### src/rtl/uart_msg_sequencer.sv
// uart_msg_sequencer
//   Streams a compile-time message, one byte at a time, into a txuart-style
//   stb/busy byte interface. A message is started one-shot by i_trigger, or
//   periodically every REPEAT_PERIOD_CLKS clocks while i_periodic is high.
//   Start requests that arrive while a message is in flight collapse into a
//   single pending request, which is served after the current message ends.
//
// Ports
//   i_clk        clock, all logic on posedge
//   i_reset_n    synchronous active-low reset
//   i_enable     0 blocks new messages; a message in progress still completes
//   i_periodic   1 runs the period counter; 0 holds it at its reload value
//   i_trigger    start request, sampled every cycle
//   o_tx_stb     byte valid towards txuart
//   o_tx_data    byte being offered; 0 while idle
//   i_tx_busy    txuart busy; a byte is taken when o_tx_stb && !i_tx_busy
//   o_busy       high while a message is being sent
//   o_done       one-cycle pulse after the last byte is taken
//   o_msg_count  number of completed messages, wraps at 16 bits
module uart_msg_sequencer #(
    parameter int unsigned          MSG_LEN            = 16,
    parameter logic [8*MSG_LEN-1:0] MSG                = "Hello, World! \n\r",
    parameter int unsigned          REPEAT_PERIOD_CLKS = 100_000_000,
    parameter int unsigned          IDX_W              = 8
) (
    input  logic        i_clk,
    input  logic        i_reset_n,
    input  logic        i_enable,
    input  logic        i_periodic,
    input  logic        i_trigger,
    output logic        o_tx_stb,
    output logic [7:0]  o_tx_data,
    input  logic        i_tx_busy,
    output logic        o_busy,
    output logic        o_done,
    output logic [15:0] o_msg_count
);

    localparam int unsigned SEL_W  = (MSG_LEN > 1) ? $clog2(MSG_LEN) : 1;
    localparam logic [31:0] RELOAD = 32'(REPEAT_PERIOD_CLKS - 1);
    localparam logic [IDX_W-1:0] LAST_IDX = IDX_W'(MSG_LEN - 1);

    typedef enum logic {
        IDLE = 1'b0,
        SEND = 1'b1
    } state_t;

    state_t           state, state_n;
    logic [IDX_W-1:0] idx, idx_n;
    logic             pending, pending_n;
    logic             done_q, done_n;
    logic [15:0]      count_q, count_n;
    logic [31:0]      per_cnt;
    logic             per_expire;
    logic             start;

    // Byte 0 is the most significant byte of MSG.
    logic [7:0] msg_bytes [MSG_LEN];
    for (genvar g = 0; g < MSG_LEN; g++) begin : g_bytes
        assign msg_bytes[g] = MSG[8*(MSG_LEN-g)-1 -: 8];
    end

    assign per_expire = i_periodic && (per_cnt == '0);
    assign start      = i_trigger || per_expire;

    // Period counter runs independently of the FSM state.
    always_ff @(posedge i_clk) begin
        if (!i_reset_n) begin
            per_cnt <= RELOAD;
        end else if (!i_periodic || per_cnt == '0) begin
            per_cnt <= RELOAD;
        end else begin
            per_cnt <= per_cnt - 32'd1;
        end
    end

    always_ff @(posedge i_clk) begin
        if (!i_reset_n) begin
            state   <= IDLE;
            idx     <= '0;
            pending <= 1'b0;
            done_q  <= 1'b0;
            count_q <= '0;
        end else begin
            state   <= state_n;
            idx     <= idx_n;
            pending <= pending_n;
            done_q  <= done_n;
            count_q <= count_n;
        end
    end

    always_comb begin
        state_n   = state;
        idx_n     = idx;
        pending_n = pending || start;
        done_n    = 1'b0;
        count_n   = count_q;
        case (state)
            IDLE: begin
                // The start seen in this cycle is consumed together with any
                // older pending request.
                if (i_enable && pending_n) begin
                    state_n   = SEND;
                    idx_n     = '0;
                    pending_n = 1'b0;
                end
            end
            SEND: begin
                if (!i_tx_busy) begin
                    if (idx == LAST_IDX) begin
                        state_n = IDLE;
                        idx_n   = '0;
                        done_n  = 1'b1;
                        count_n = count_q + 16'd1;
                    end else begin
                        idx_n = idx + IDX_W'(1);
                    end
                end
            end
            default: state_n = IDLE;
        endcase
    end

    assign o_tx_stb    = (state == SEND);
    assign o_busy      = (state == SEND);
    assign o_tx_data   = (state == SEND) ? msg_bytes[idx[SEL_W-1:0]] : 8'h00;
    assign o_done      = done_q;
    assign o_msg_count = count_q;

endmodule
### config.mk
export PLATFORM = asap7
export DESIGN_NAME = uart_msg_sequencer
export DESIGN_NICKNAME = d
export VERILOG_FILES = /design/src/rtl/uart_msg_sequencer.sv
export SDC_FILE = /design/constraint.sdc
export NUM_CORES = 1
export LEC_CHECK = 0
export ABC_AREA = 0
export BUFFER_PORTS_ARGS = -buffer_cell BUFx2_ASAP7_75t_R
export CAP_MARGIN = 20
export CORE_ASPECT_RATIO = 0.9
export CORE_MARGIN = 1.5
export CORE_UTILIZATION = 40
export CORNER = TC
export CTS_CLUSTER_SIZE = 20
export DETAILED_ROUTE_END_ITERATION = 10
export PLACE_DENSITY_LB_ADDON = 0.08
export RECOVER_POWER = 50
export SETUP_SLACK_MARGIN = 50.0
export SYNTH_ARGS = -nofsm -noshare
export SYNTH_HDL_FRONTEND = slang
export SYNTH_SLANG_ARGS = --single-unit
export TNS_END_PERCENT = 1
### constraint.sdc
# times in ps, capacitances in fF
create_clock -name i_clk -period 340 [get_ports i_clk]
set_input_delay 51 -clock i_clk [delete_from_list [all_inputs] [get_ports i_clk]]
set_output_delay 51 -clock i_clk [all_outputs]
set_load 0.5 [all_outputs]
# --- Word level (Yosys, flattened, before mapping) ---
# Memories as Yosys holds them, arrays and structs flattened.
# Index checks and enable logic that the tools add are counted.
word_totals:
  regBits: 59
  mem_bits_ro: 128
  out_inout_bits: 27
  elab_cells: 43
  memories: 1
memory_table:
  columns: ["memory", "depth", "width", "read_ports", "rd_ports_with_merged_regs", "wr", "line_no", "rtl"]
  rows:
  - ["(name not given)", 16, 8, 1, 0, 0, "127", "assign o_tx_data = (state == SEND) ? msg_bytes[idx[SEL_W-1:0]] : 8'h00;"]
op_classes:
  add_sub_neg: 3
  n_lt_le_gt_ge: 1
  n_eq_ne: 3
  mux: 14
  bitwise: 4
  reduce_logical: 11
ops:
  columns: ["op", "n"]
  rows:
  - ["two-way mux 8 bit", 6]
  - ["logical NOT 32 bit", 1]
  - ["subtractor 32 x 1 -> 32 bit, second input constant", 1]
  - ["adder 16 x 1 -> 16 bit, second input constant", 1]
  - ["case mux 8 bit (2 select lines)", 1]
  - ["adder 8 x 1 -> 8 bit, second input constant", 1]
  - ["equality test 8 x 4 -> 1 bit, second input constant", 1]
  - ["two-way mux 1 bit", 6]
  - [">= comparator 5 bit, second input constant", 1]
  - ["inverter 4 -> 5 bit", 1]
  - ["inequality test 2 bit, second input constant", 2]
  - ["logical OR 1 bit", 3]
  - ["inverter 1 bit", 3]
  - ["AND reduction 3 bit", 1]
  - ["OR reduction 3 bit", 1]
  - ["logical AND 1 bit", 2]
  - ["case mux 1 bit (2 select lines)", 1]
  - ["AND reduction 2 bit", 1]
  - ["OR reduction 2 bit", 1]
  - ["logical NOT 1 bit", 1]

# --- Longest topological paths before layout ---
# Gate-level depths: netlist (run 1).
depth:
  word_depth: 7
  ltp_mapped: 8
  depth_no_buf: 5

# --- Worst setup path before layout (run 1) ---
# Ideal clock, no wire load.
synth_path:
  path_type: "register -> register"
  startpoint: "reg idx[2]"
  endpoint: "reg count_q[7] (netlist: o_msg_count[7])"
  setup_time_ps: 20.3
  t_arrival_ps: 295.2
  required_ps: 319.7
  setup_slack_ps: 24.5
  path_stages_with_launch: 8
  path_buffers: 2
  period_less_slack_ps: 315.5
  path_cell_list: "DFFHQNx1 -> BUFx6f -> OR4x1 -> OR5x1 -> BUFx3 -> OR4x1 -> NAND2x1 -> AND3x1"
synth_between:
  elab_chain_cells: 2
synth_lines:
  columns: ["element", "line_no", "rtl"]
  rows:
  - ["from (decl)", "49", "logic [IDX_W-1:0] idx, idx_n;"]
  - ["from (signal assigned)", "86", "idx <= idx_n;"]
  - ["equality test 8 x 4 -> 1 bit", "111", "if (idx == LAST_IDX) begin"]
  - ["AND reduction 3 bit (no line)", null, null]
  - ["to (signal assigned)", "89", "count_q <= count_n;"]
  - ["to (decl)", "52", "logic [15:0] count_q, count_n;"]
# Every way passes these cells.
# A chain may end at the register's enable or synchronous reset.

# --- Worst setup path after layout (run 1) ---
layout_path:
  startpoint: "reg idx[3]"
  endpoint: "reg count_q[3] (netlist: o_msg_count[3])"
# The elaborated chain is that of the path after synthesis.

==> run_results.csv, run 1 <==
group,metric,value,unit
sta,finClkSkew,3.86,ps
floorplan,dieHeight,13.1,um
power,pwr_density_cell,8250,nW/um2
cts,clockRootBuffer,"BUFx4",
cts,htree_num_levels,3,
job,maxCapViolCount,0,
floorplan,die_x,14.3,um
routing,wl,811,um
sta,setup_viol,0,
routing,vias,3159,
synthesis,ys_ff_latch,59,
power,clkPwrFrac,48.0,%
routing,vias_per_cell,6.58,
worst_setup_path,end_kind,"flop",
finish,final_common_cell,"DFFHQNx1",
synthesis,synthFlopType,"DFFHQNx1",
synthesis,netlist_area,45.7,um2
placed_design,port_buffers,31,
worst_setup_path,cp_data_required_time,390,ps
finish,final_cells,480,
sta,hold_viol_final,0,
sta,maxSlewViolCount,0,
sta,worst_slew_pin_slew,69.3,ps
worst_setup_path,critPathKind,"reg -> reg",
sta,post-route-min-period,309,ps
grt,grt_pass1_wl,1330,um
routing,first_pass_iters,2,
floorplan,pin_count,33,
cts,cts_buffer_depth,2,
worst_setup_path,cp_common_cell,"OR4x1",
routing,post_drt_wl_per_cell,1.69,um
finish,area_growth,17.2,%
power,switching_share,20.4,%
synthesis,netlist-cell-type-count,34,
cts,path_clk_slew,21,ps
floorplan,start_util,40.7,%
power,p_leak,54.3,nW
floorplan,coreArea,112,um2
floorplan,rows,37,
worst_setup_path,cp_top_family,"simple AND/OR/NAND/NOR gates",
grt,track_usage,5.42,%
sta,hold_ws,21.5,ps
cts,cts_tree,"built",
worst_setup_path,critPathMaxFanout,10,
grt,grt_pass1_vias,2842,
worst_setup_path,rrSetupSlack,31,ps
cts,clk_latency,63,ps
worst_setup_path,critical_path.startpoint_type,"flop",
sta,tns,0,ps
sta,finalCritPeriodShare,90.9,%
placed_design,place_hpwl,582,um
finish,diodes,0,
floorplan,dieArea,187,um2
cts,clock_sinks,59,
finish,drive_gt1_share,36.7,%
min_path,hp-class,"in -> reg",
worst_setup_path,cp_data_arrival_time,359,ps
routing,drt_iter0_markers,97,
finish,nets,407,
power,power_frac_seq,46.7,%
worst_setup_path,crit_slowest_cell,"DFFHQNx1",
synthesis,synth_cells,352,
synthesis,async_reset_ff_share,0,%
routing,drc,0,
routing,ant_nets,0,
worst_setup_path,cpPeakStageDelay,59,ps
sta,rsz0062_at_grt,"yes",
worst_setup_path,worstPathCellList,"OR4x1 > OR5x1 > BUFx2 > OR4x1 > XNOR2x2 > AND2x2",
cts,numCtsBuffers,9,
power,ir_worst_vdd,4.99,mV
power,p_int,0.000352,W
placed_design,gp_congestion,0.512,
placed_design,dp.cells,453,
sta,clock.fmax,3230,MHz
sta,slew-limit-headroom,78.3,%
worst_setup_path,cp_num_buf_inv,1,
synthesis,syn_nets,358,
status,status,"finished clean",
synthesis,syn-mean-instance-area,0.130,um2
cts,cts_hold_buffers,0,
power,combinationalPowerShare,5.2,%
power,p_switching,0.0000901,W
grt,gr-total-overflow,0,
synthesis,yosys_warnings,1,
synthesis,yosysSeqAreaShare,37.7,%
grt,grt_max_degree,29,
finish,final_cell_mix,"DFFHQNx1 (59), BUFx2 (36), INVx1 (32), AND3x1 (32), AND2x2 (26)",
==> registers in the layout, summed over array words and instances (netlist names) <==
name,count
per_cnt,32
o_msg_count,16
idx,8
o_busy,1
o_done,1
pending,1
==> worst reg2reg max path, stage delays in order, from the launching register on <==
cell      delay (ps)
DFFHQNx1          59
OR4x1             45
OR5x1             51
BUFx2             36
OR4x1             53
XNOR2x2           33
AND2x2            19
==> cells in the mapped netlist, drive strengths merged, types with 2 or more instances <==
library cell / count / area share, %
AND2: 26 / 5.0
AND3: 32 / 6.1
AND4: 18 / 4.0
AND5: 9 / 2.3
AO21: 11 / 2.1
AO22: 2 / 0.57
AO32: 3 / 0.77
AOI21: 10 / 2.6
BUF: 18 / 3.2
DFFHQN: 59 / 38
INV: 35 / 3.4
NAND2: 22 / 4.2
NAND3: 2 / 0.70
NOR2: 10 / 1.9
OA21: 10 / 2.2
OA211: 3 / 0.77
OA31: 2 / 0.96
OAI21: 8 / 2.0
OR2: 6 / 1.1
OR3: 20 / 3.8
OR4: 6 / 1.3
OR5: 6 / 1.5
XNOR2: 19 / 6.7
XOR2: 9 / 3.2
==> power groups by stage <==
stage | clock network, W | registers (W) | logic (W)
2_1_floorplan | 0 | 0.000215 | 0.0000177
3_3_place_gp | 0 | 0.000215 | 0.0000228
3_5_place_dp | 0 | 0.000215 | 0.0000227
4_1_cts | 0.000216 | 0.000207 | 0.0000232
5_1_grt | 0.000223 | 0.000206 | 0.0000245
6_report | 0.000212 | 0.000207 | 0.0000232
==> cell families after synthesis <==
group	Yosys count	share of synthesized area (%)
simple gates	158	32.5
other cells	1	0.0958
buf+inv	53	6.58
compound gates	53	13.3
xor+xnor	28	9.86
flops	59	37.7
==> metal layers <==
| metal | vias to the layer above | GRT usage [%] | wire length, um |
|---|---|---|---|
| M1 | 1320 | - | - |
| M2 | 1703 | 13.2 | 385 |
| M3 | 109 | 9.05 | 351 |
| M4 | 27 | 2.38 | 52 |
| M5 | 0 | 2.14 | 22 |
| M6 | 0 | 0 | 0 |
| M7 | - | 0 | 0 |
==> path summary, 6_finish.rpt <==
check,start,end,cells past startpoint
setup / recovery,idx[3]$_SDFFE_PN0P_,o_msg_count[3]$_SDFFE_PN0P_,6
hold / removal,i_enable,pending$_SDFF_PN0_,3
setup reg to reg,idx[3]$_SDFFE_PN0P_,o_msg_count[3]$_SDFFE_PN0P_,6
hold reg to reg,per_cnt[31]$_SDFF_PP0_,per_cnt[31]$_SDFF_PP0_,1
==> cell type report <==
| cell class | count | area, um2 |
|---|---|---|
| fillers | 597 | 58.7 |
| well taps | 74 | 2.16 |
| repair buffers | 56 | 4.67 |
| clock buffers | 16 | 2.41 |
| tie cells | 1 | 0.0437 |
| multi-input cells | 239 | 25.4 |
| inverters | 35 | 1.65 |
| flip-flops and latches | 59 | 17.2 |
==> repair_timing <==
action                                 4_1_cts  5_1_grt
endpoints found under the hold margin        0        0
setup buffers                                7        4
pin swaps                                    2        0
gates resized for setup                     14        1
setup endpoints to repair                   29       33
==> stage by stage <==
stage	worst slack (ps)	util (%)	cell area [um2]	total power (W)
after floorplan	32.7	-	45.7	0.000232
after global placement	27.7	44.5	49.9	0.000238
after detailed placement	25.1	44.5	49.9	0.000238
after CTS	33.6	47.5	53.3	0.000446
after global routing	23.4	47.7	53.6	0.000454
final	30.9	47.7	53.6	0.000442
No activity file was read; power rests on OpenSTA's default activity.
==> run 2, diff against run 1 <==
--- a/config.mk
+++ b/config.mk
@@ -5,7 +5,7 @@
 export SDC_FILE = /design/constraint.sdc
 export NUM_CORES = 1
 export LEC_CHECK = 0
-export ABC_AREA = 0
+export ABC_AREA = 1
 export BUFFER_PORTS_ARGS = -buffer_cell BUFx2_ASAP7_75t_R
 export CAP_MARGIN = 20
 export CORE_ASPECT_RATIO = 0.9
@@ -14,7 +14,7 @@
 export CORNER = TC
 export CTS_CLUSTER_SIZE = 20
 export DETAILED_ROUTE_END_ITERATION = 10
-export PLACE_DENSITY_LB_ADDON = 0.08
+export PLACE_DENSITY_LB_ADDON = 0.3
 export RECOVER_POWER = 50
 export SETUP_SLACK_MARGIN = 50.0
 export SYNTH_ARGS = -nofsm -noshare
==> constraint.sdc (replaced) <==
# times in ps, capacitances in fF
create_clock -name i_clk -period 310 [get_ports i_clk]
set_input_delay 46.5 -clock i_clk [delete_from_list [all_inputs] [get_ports i_clk]]
set_output_delay 46.5 -clock i_clk [all_outputs]
set_load 0.5 [all_outputs]
==> run_results.csv, run 2 <==
group,metric,value,unit
finish,diodes,0,
floorplan,pin_count,33,
synthesis,yosys_warnings,1,
synthesis,syn-mean-instance-area,0.123,um2
synthesis,synth_cells,402,
grt,grt_pass1_wl,1330,um
sta,finalCritPeriodShare,106,%
synthesis,synth_compound_area_share,16.3,%
synthesis,synth_area_leader_cell,"DFFHQNx1",
sta,maxSlewViolCount,0,
worst_setup_path,cp_data_required_time,264,ps
sta,setup_viol,3,
cts,path_clk_slew,20,ps
finish,top_register,"per_cnt",
floorplan,die_x,14.7,um
placed_design,gp_congestion,0.528,
worst_setup_path,cp_data_arrival_time,281,ps
worst_setup_path,r2r_cells,9,
finish,final_common_cell,"DFFHQNx1",
routing,wl,779,um
min_path,hp-start,"i_reset_n",
routing,vias_per_cell,6.10,
placed_design,place_hpwl,600,um
synthesis,netlist_area,49.4,um2
cts,cts_tree,"built",
worst_setup_path,rrSetupSlack,-0.4,ps
synthesis,yosysSeqAreaShare,34.8,%
synthesis,synth_xor_xnor_area_share,1.30,%
grt,grt_pass1_vias,3063,
cts,numCtsBuffers,9,
synthesis,yosys-top-cells-count,"DFFHQNx1 (59), INVx1 (55), NAND2x1 (52), NOR2x1 (48), AOI21x1 (25)",
routing,drt_iter0_markers,61,
grt,gr-total-overflow,0,
worst_setup_path,critPathKind,"reg -> out",
power,pwr_density_cell,7810,nW/um2
sta,hold_ws,14.1,ps
synthesis,ys_ff_latch,59,
floorplan,dieArea,199,um2
floorplan,dieHeight,13.5,um
synthesis,synth_comb_area_leader,"simple AND/OR/NAND/NOR gates",
job,maxCapViolCount,0,
status,violations,"setup timing",
power,clkPwrFrac,41.9,%
synthesis,synthTopCellsByArea,"DFFHQNx1 (35%), NAND2x1 (9.2%), NOR2x1 (8.5%)",
synthesis,synthMostInstantiatedCell,"DFFHQNx1",
power,combinationalPowerShare,6.6,%
floorplan,rows,38,
synthesis,syn_nets,408,
cts,clock_sinks,59,
sta,setup_ws,-17.7,ps
synthesis,async_reset_ff_share,0,%
floorplan,start_util,41.3,%
min_path,hp-class,"in -> reg",
routing,vias,3201,
routing,post_drt_wl_per_cell,1.48,um
cts,clockRootBuffer,"BUFx4",
finish,area_growth,14.4,%
sta,rsz0062_at_grt,"yes",
power,p_leak,51.1,nW
placed_design,post_dp_cell_area,53.2,um2
power,power_frac_seq,51.4,%
finish,largest_reg_flops,32,
synthesis,netlist-cell-type-count,31,
power,total_power,0.000441,W
worst_setup_path,rr_startpoint,"per_cnt[0]$_SDFF_PP1_",
synthesis,synthAdderAreaFrac,0,%
sta,worst_slew_pin_slew,116,ps
placed_design,port_buffers,31,
worst_setup_path,end_kind,"output pin",
power,switching_share,23.1,%
power,p_int,0.000339,W
sta,finClkSkew,4.30,ps
synthesis,synthFlopType,"DFFHQNx1",
synthesis,synth_top_cell_area_share,34.8,%
finish,final_cell_mix,"DFFHQNx1 (59), INVx1 (51), NAND2x1 (49)",
grt,grt_max_degree,14,
synthesis,synth-simple-area-share,39.2,%
worst_setup_path,r2r-end,"idx[3]$_SDFFE_PN0P_",
status,status,"complete, but fails checks",
sta,hold_viol_final,0,
sta,slew-limit-headroom,63.6,%
power,ir_worst_vdd,2.84,mV
worst_setup_path,critical_path.startpoint_type,"flop",
sta,post-route-min-period,328,ps
cts,htree_num_levels,3,
routing,drc,0,
routing,first_pass_iters,4,
floorplan,coreArea,120,um2
worst_setup_path,critPathMaxFanout,4,
finish,nets,450,
min_path,min_to,"pending$_SDFF_PN0_",
cts,cts_hold_buffers,0,
finish,final_area,56.5,um2
sta,clock.fmax,3050,MHz
finish,drive_gt1_share,30.3,%
cts,clk_latency,62,ps
routing,ant_nets,0,
grt,track_usage,5.07,%
cts,cts_buffer_depth,2,
power,p_switching,0.000102,W
min_path,whs_path_depth,2,
sta,tns,-25.9,ps
[run 2: changes by cell type after synthesis, sizes merged, moves of 9 or more]
cell / before / now
NAND2: 22 / 60
XNOR2: 19 / 1
NOR2: 10 / 56
AND5: 9 / 0
AND2: 26 / 17
AND4: 18 / 2
INV: 35 / 57
NAND3: 2 / 11
AOI21: 10 / 25
AND3: 32 / 22
[run 2: worst max-delay path by stage]
stage | from | to | slack (ps) | cells after the start
2_1_floorplan | per_cnt[0]$_SDFF_PP1_ | idx[0]$_SDFFE_PN0P_ | 34 | 8
3_3_place_gp | idx[0]$_SDFFE_PN0P_ | o_msg_count[12]$_SDFFE_PN0P_ | 19 | 9
3_5_place_dp | idx[0]$_SDFFE_PN0P_ | o_msg_count[11]$_SDFFE_PN0P_ | 13 | 9
4_1_cts | idx[1]$_SDFFE_PN0P_ | o_tx_data[0] | -20 | 7
5_1_grt | idx[1]$_SDFFE_PN0P_ | o_tx_data[0] | -28 | 7
6_report | idx[0]$_SDFFE_PN0P_ | o_tx_data[0] | -18 | 7
[run 2: worst max-delay path, stage by stage, from the launching register on]
cell	delay [ps]
DFFHQNx1	71
AND2x4	35
NOR2x2	11
OA21x2	23
INVx2	7
AO21x1	20
OA211x2	34
BUFx3	18
[run 2: cell type report]
class	instances	area [um2]
Sequential cell	59	17.2
Timing Repair Buffer	44	3.60
Tie cell	1	0.0437
Tap cell	76	2.22
Inverter	57	2.67
Clock inverter	2	0.175
Multi-Input combinational cell	272	28.9
Fill cell	644	63.2
Clock buffer	14	1.68
[run 2: metrics by stage]
stage	util, %	setup slack [ps]	instances
global placement	44.5	19.2	506
detailed placement	44.5	13.2	506
global route	47.2	-27.6	525
CTS	47.1	-19.6	524
finish	47.2	-17.7	525
floorplan	-	33.9	402
[run 2: timing repair]
| item | 4_1_cts | 5_1_grt |
|---|---|---|
| gates cloned | 0 | 0 |
| pin swaps | 59 | 25 |
| endpoints found under the setup margin | 62 | 63 |
| setup buffers | 2 | 1 |
| gates resized for setup | 28 | 3 |
| endpoints found under the hold margin | 0 | 0 |
[run 2: per-layer routing]
layer  global-route usage (%)  vias up  wire, um
M3                       9.34      108       355
M1                          -     1356         -
M4                       2.64       16        63
M6                          0        0         0
M7                          0        -         0
M2                       11.2     1721       341
M5                       1.80        0        19
[run 2: power by group through the flow]
stage / clock network, W / registers, W / logic, W
6_report: 0.000185 / 0.000227 / 0.0000293
5_1_grt: 0.000196 / 0.000227 / 0.0000310
4_1_cts: 0.000189 / 0.000227 / 0.0000292
3_5_place_dp: 0 / 0.000236 / 0.0000265
3_3_place_gp: 0 / 0.000236 / 0.0000263
2_1_floorplan: 0 / 0.000235 / 0.0000237
[run 2: kinds of logic after synthesis]
| group | Yosys count |
|---|---|
| and+or+nand+nor | 194 |
| AOI/OAI and AO/OA | 74 |
| buffers and inverters | 70 |
| DFF | 59 |
| xor gates and xnor gates | 4 |
| other | 1 |
==> run 3, diff against run 2 <==
==> constraint.sdc (replaced) <==
# times in ps, capacitances in fF
create_clock -name i_clk -period 420 [get_ports i_clk]
set_input_delay 63 -clock i_clk [delete_from_list [all_inputs] [get_ports i_clk]]
set_output_delay 63 -clock i_clk [all_outputs]
set_load 0.5 [all_outputs]
==> run_results.csv, run 3 (same netlist as run 2, synthesis figures left out) <==
group,metric,value,unit
routing,drt_iter0_markers,45,
min_path,whs_path_depth,4,
finish,largest_reg_flops,32,
sta,post-route-min-period,370,ps
status,status,"finished clean",
routing,vias,3126,
worst_setup_path,critPathKind,"reg -> reg",
routing,first_pass_iters,3,
sta,hold_viol_final,0,
routing,highest_layer,"M5",
sta,finalCritPeriodShare,88.1,%
floorplan,start_util,41.3,%
power,pwr_density_cell,5730,nW/um2
min_path,min_to,"o_busy$_SDFF_PN0_",
finish,final_cell_mix,"DFFHQNx1 (57), INVx1 (56), NAND2x1 (56)",
worst_setup_path,critical_path.startpoint_type,"flop",
routing,ant_nets,0,
finish,diodes,0,
finish,area_growth,8.68,%
worst_setup_path,critPathMaxFanout,19,
power,p_leak,46.8,nW
worst_setup_path,cp_num_cells,9,
cts,cts_hold_buffers,0,
cts,clockRootBuffer,"BUFx4",
sta,tns,0,ps
worst_setup_path,crit_slowest_cell,"DFFHQNx1",
worst_setup_path,worstPathCellList,"NAND2x2 > NOR2x1 > NAND2x1 > NOR2x1 > NAND2x1 > NAND3x2 > BUFx2 > AO21x1 > INVx1",
sta,slew-limit-headroom,51.2,%
sta,rsz0062_at_grt,"no",
routing,post_drt_wl_per_cell,1.50,um
placed_design,place_hpwl,593,um
worst_setup_path,rrSetupSlack,50,ps
placed_design,port_buffers,31,
power,clkPwrFrac,39.7,%
worst_setup_path,end_kind,"flop",
cts,path_clk_slew,19,ps
job,maxCapViolCount,0,
finish,nets,439,
floorplan,pin_count,33,
worst_setup_path,r2r-end,"per_cnt[11]$_SDFF_PP0_",
floorplan,rows,38,
floorplan,dieArea,199,um2
finish,nFillCells,618,
power,power_frac_seq,54.7,%
cts,htree_num_levels,3,
routing,m2_length,339,um
finish,top_register,"per_cnt",
min_path,hp-start,"i_tx_busy",
min_path,hp-class,"in -> reg",
cts,cts_buffer_depth,2,
worst_setup_path,cp_data_arrival_time,420,ps
routing,drc,0,
power,switching_share,23.4,%
worst_setup_path,cpPeakStageDelay,66,ps
power,ir_worst_vdd,1.58,mV
power,combinationalPowerShare,5.6,%
cts,clk_latency,62,ps
worst_setup_path,cp_top_family,"simple AND/OR/NAND/NOR gates",
placed_design,gp_congestion,0.508,
grt,grt_pass1_vias,2968,
routing,vias_per_cell,6.09,
worst_setup_path,cp_data_required_time,469,ps
grt,track_usage,5.00,%
grt,grt_max_degree,20,
sta,clock.fmax,2700,MHz
routing,m4_length,53,um
sta,setup_viol,0,
sta,hold_ws,42.8,ps
worst_setup_path,cp_num_buf_inv,2,
power,p_int,0.000235,W
grt,grt_pass1_wl,1310,um
routing,wl,772,um
sta,worst_slew_pin_slew,156,ps
worst_setup_path,r2r_cells,9,
floorplan,die_x,14.7,um
worst_setup_path,rr_startpoint,"per_cnt[0]$_SDFF_PP1_",
sta,finClkSkew,4.39,ps
floorplan,dieHeight,13.5,um
finish,drive_gt1_share,23.6,%
cts,clock_sinks,59,
power,p_switching,0.0000720,W
cts,numCtsBuffers,9,
sta,maxSlewViolCount,0,
grt,gr-total-overflow,0,
cts,cts_tree,"built",
finish,final_common_cell,"DFFHQNx1",
routing,detailroute.wirelength.m3,358,um
floorplan,coreArea,120,um2
run 3: cell count changes in the layout (fill, tap and decap cells not counted), sizes merged:
cell	previous run	this run
BUF	58	47
INV	59	58
run 3: per-stage QoR:
stage               setup WS, ps  power [W]  cells  area (um2)  util, %
finish                      50.0   0.000307    513        53.7     44.8
global placement             113   0.000192    497        52.4     43.8
global route                26.7   0.000316    513        53.7     44.8
floorplan                    136   0.000191    402        49.4        -
CTS                         52.1   0.000310    512        54.0     45.1
detailed placement           108   0.000192    497        52.4     43.8
run 3: final cells by class:
| type | instances | area (um2) | share of cell area [%] |
|---|---|---|---|
| multi-input combinational | 272 | 27.6 | 51.5 |
| clock buffer | 14 | 1.50 | 2.80 |
| inverter | 57 | 2.54 | 4.73 |
| tie | 1 | 0.0437 | 0.0815 |
| clock inverter | 1 | 0.0729 | 0.136 |
| sequential | 59 | 17.2 | 32.1 |
| timing repair buffer | 33 | 2.42 | 4.51 |
| tap | 76 | 2.22 | 4.13 |
run 3: metal layers:
metal	vias to the layer above	track usage, %
M1	1335	-
M2	1679	11.2
M3	91	9.51
M4	21	2.43
M5	0	1.38
M6	0	0
M7	-	0
run 3: worst max-delay path by stage:
stage                     slack, ps             startpoint                     end
after floorplan                 136  per_cnt[0]$_SDFF_PP1_   per_cnt[9]$_SDFF_PP0_
after global placement          113  per_cnt[0]$_SDFF_PP1_  per_cnt[11]$_SDFF_PP0_
after detailed placement        108  per_cnt[0]$_SDFF_PP1_  per_cnt[11]$_SDFF_PP0_
after CTS                        52    idx[0]$_SDFFE_PN0P_            o_tx_data[0]
after global routing             27  per_cnt[0]$_SDFF_PP1_   per_cnt[2]$_SDFF_PP1_
final                            50  per_cnt[0]$_SDFF_PP1_  per_cnt[11]$_SDFF_PP0_
run 3: timing repair:
item,CTS,global route
endpoints found under the setup margin,1,1
pin swaps,0,1
setup buffers,0,1
resized for setup,2,1
hold endpoints to repair,0,0
run 3: tightest hold or removal path, delay by kind of cell:
family	cells	cell delay [ps]
buffers and inverters	2	26
AO/OA/AOI/OAI	2	28
run 3: power groups by stage:
stage                     Sequential [W]  Clock (W)  Combinational, W
final                           0.000168   0.000122         0.0000173
after global routing            0.000168   0.000129         0.0000183
after CTS                       0.000168   0.000124         0.0000175
after detailed placement        0.000175          0         0.0000175
after global placement          0.000175          0         0.0000175
after floorplan                 0.000174          0         0.0000173
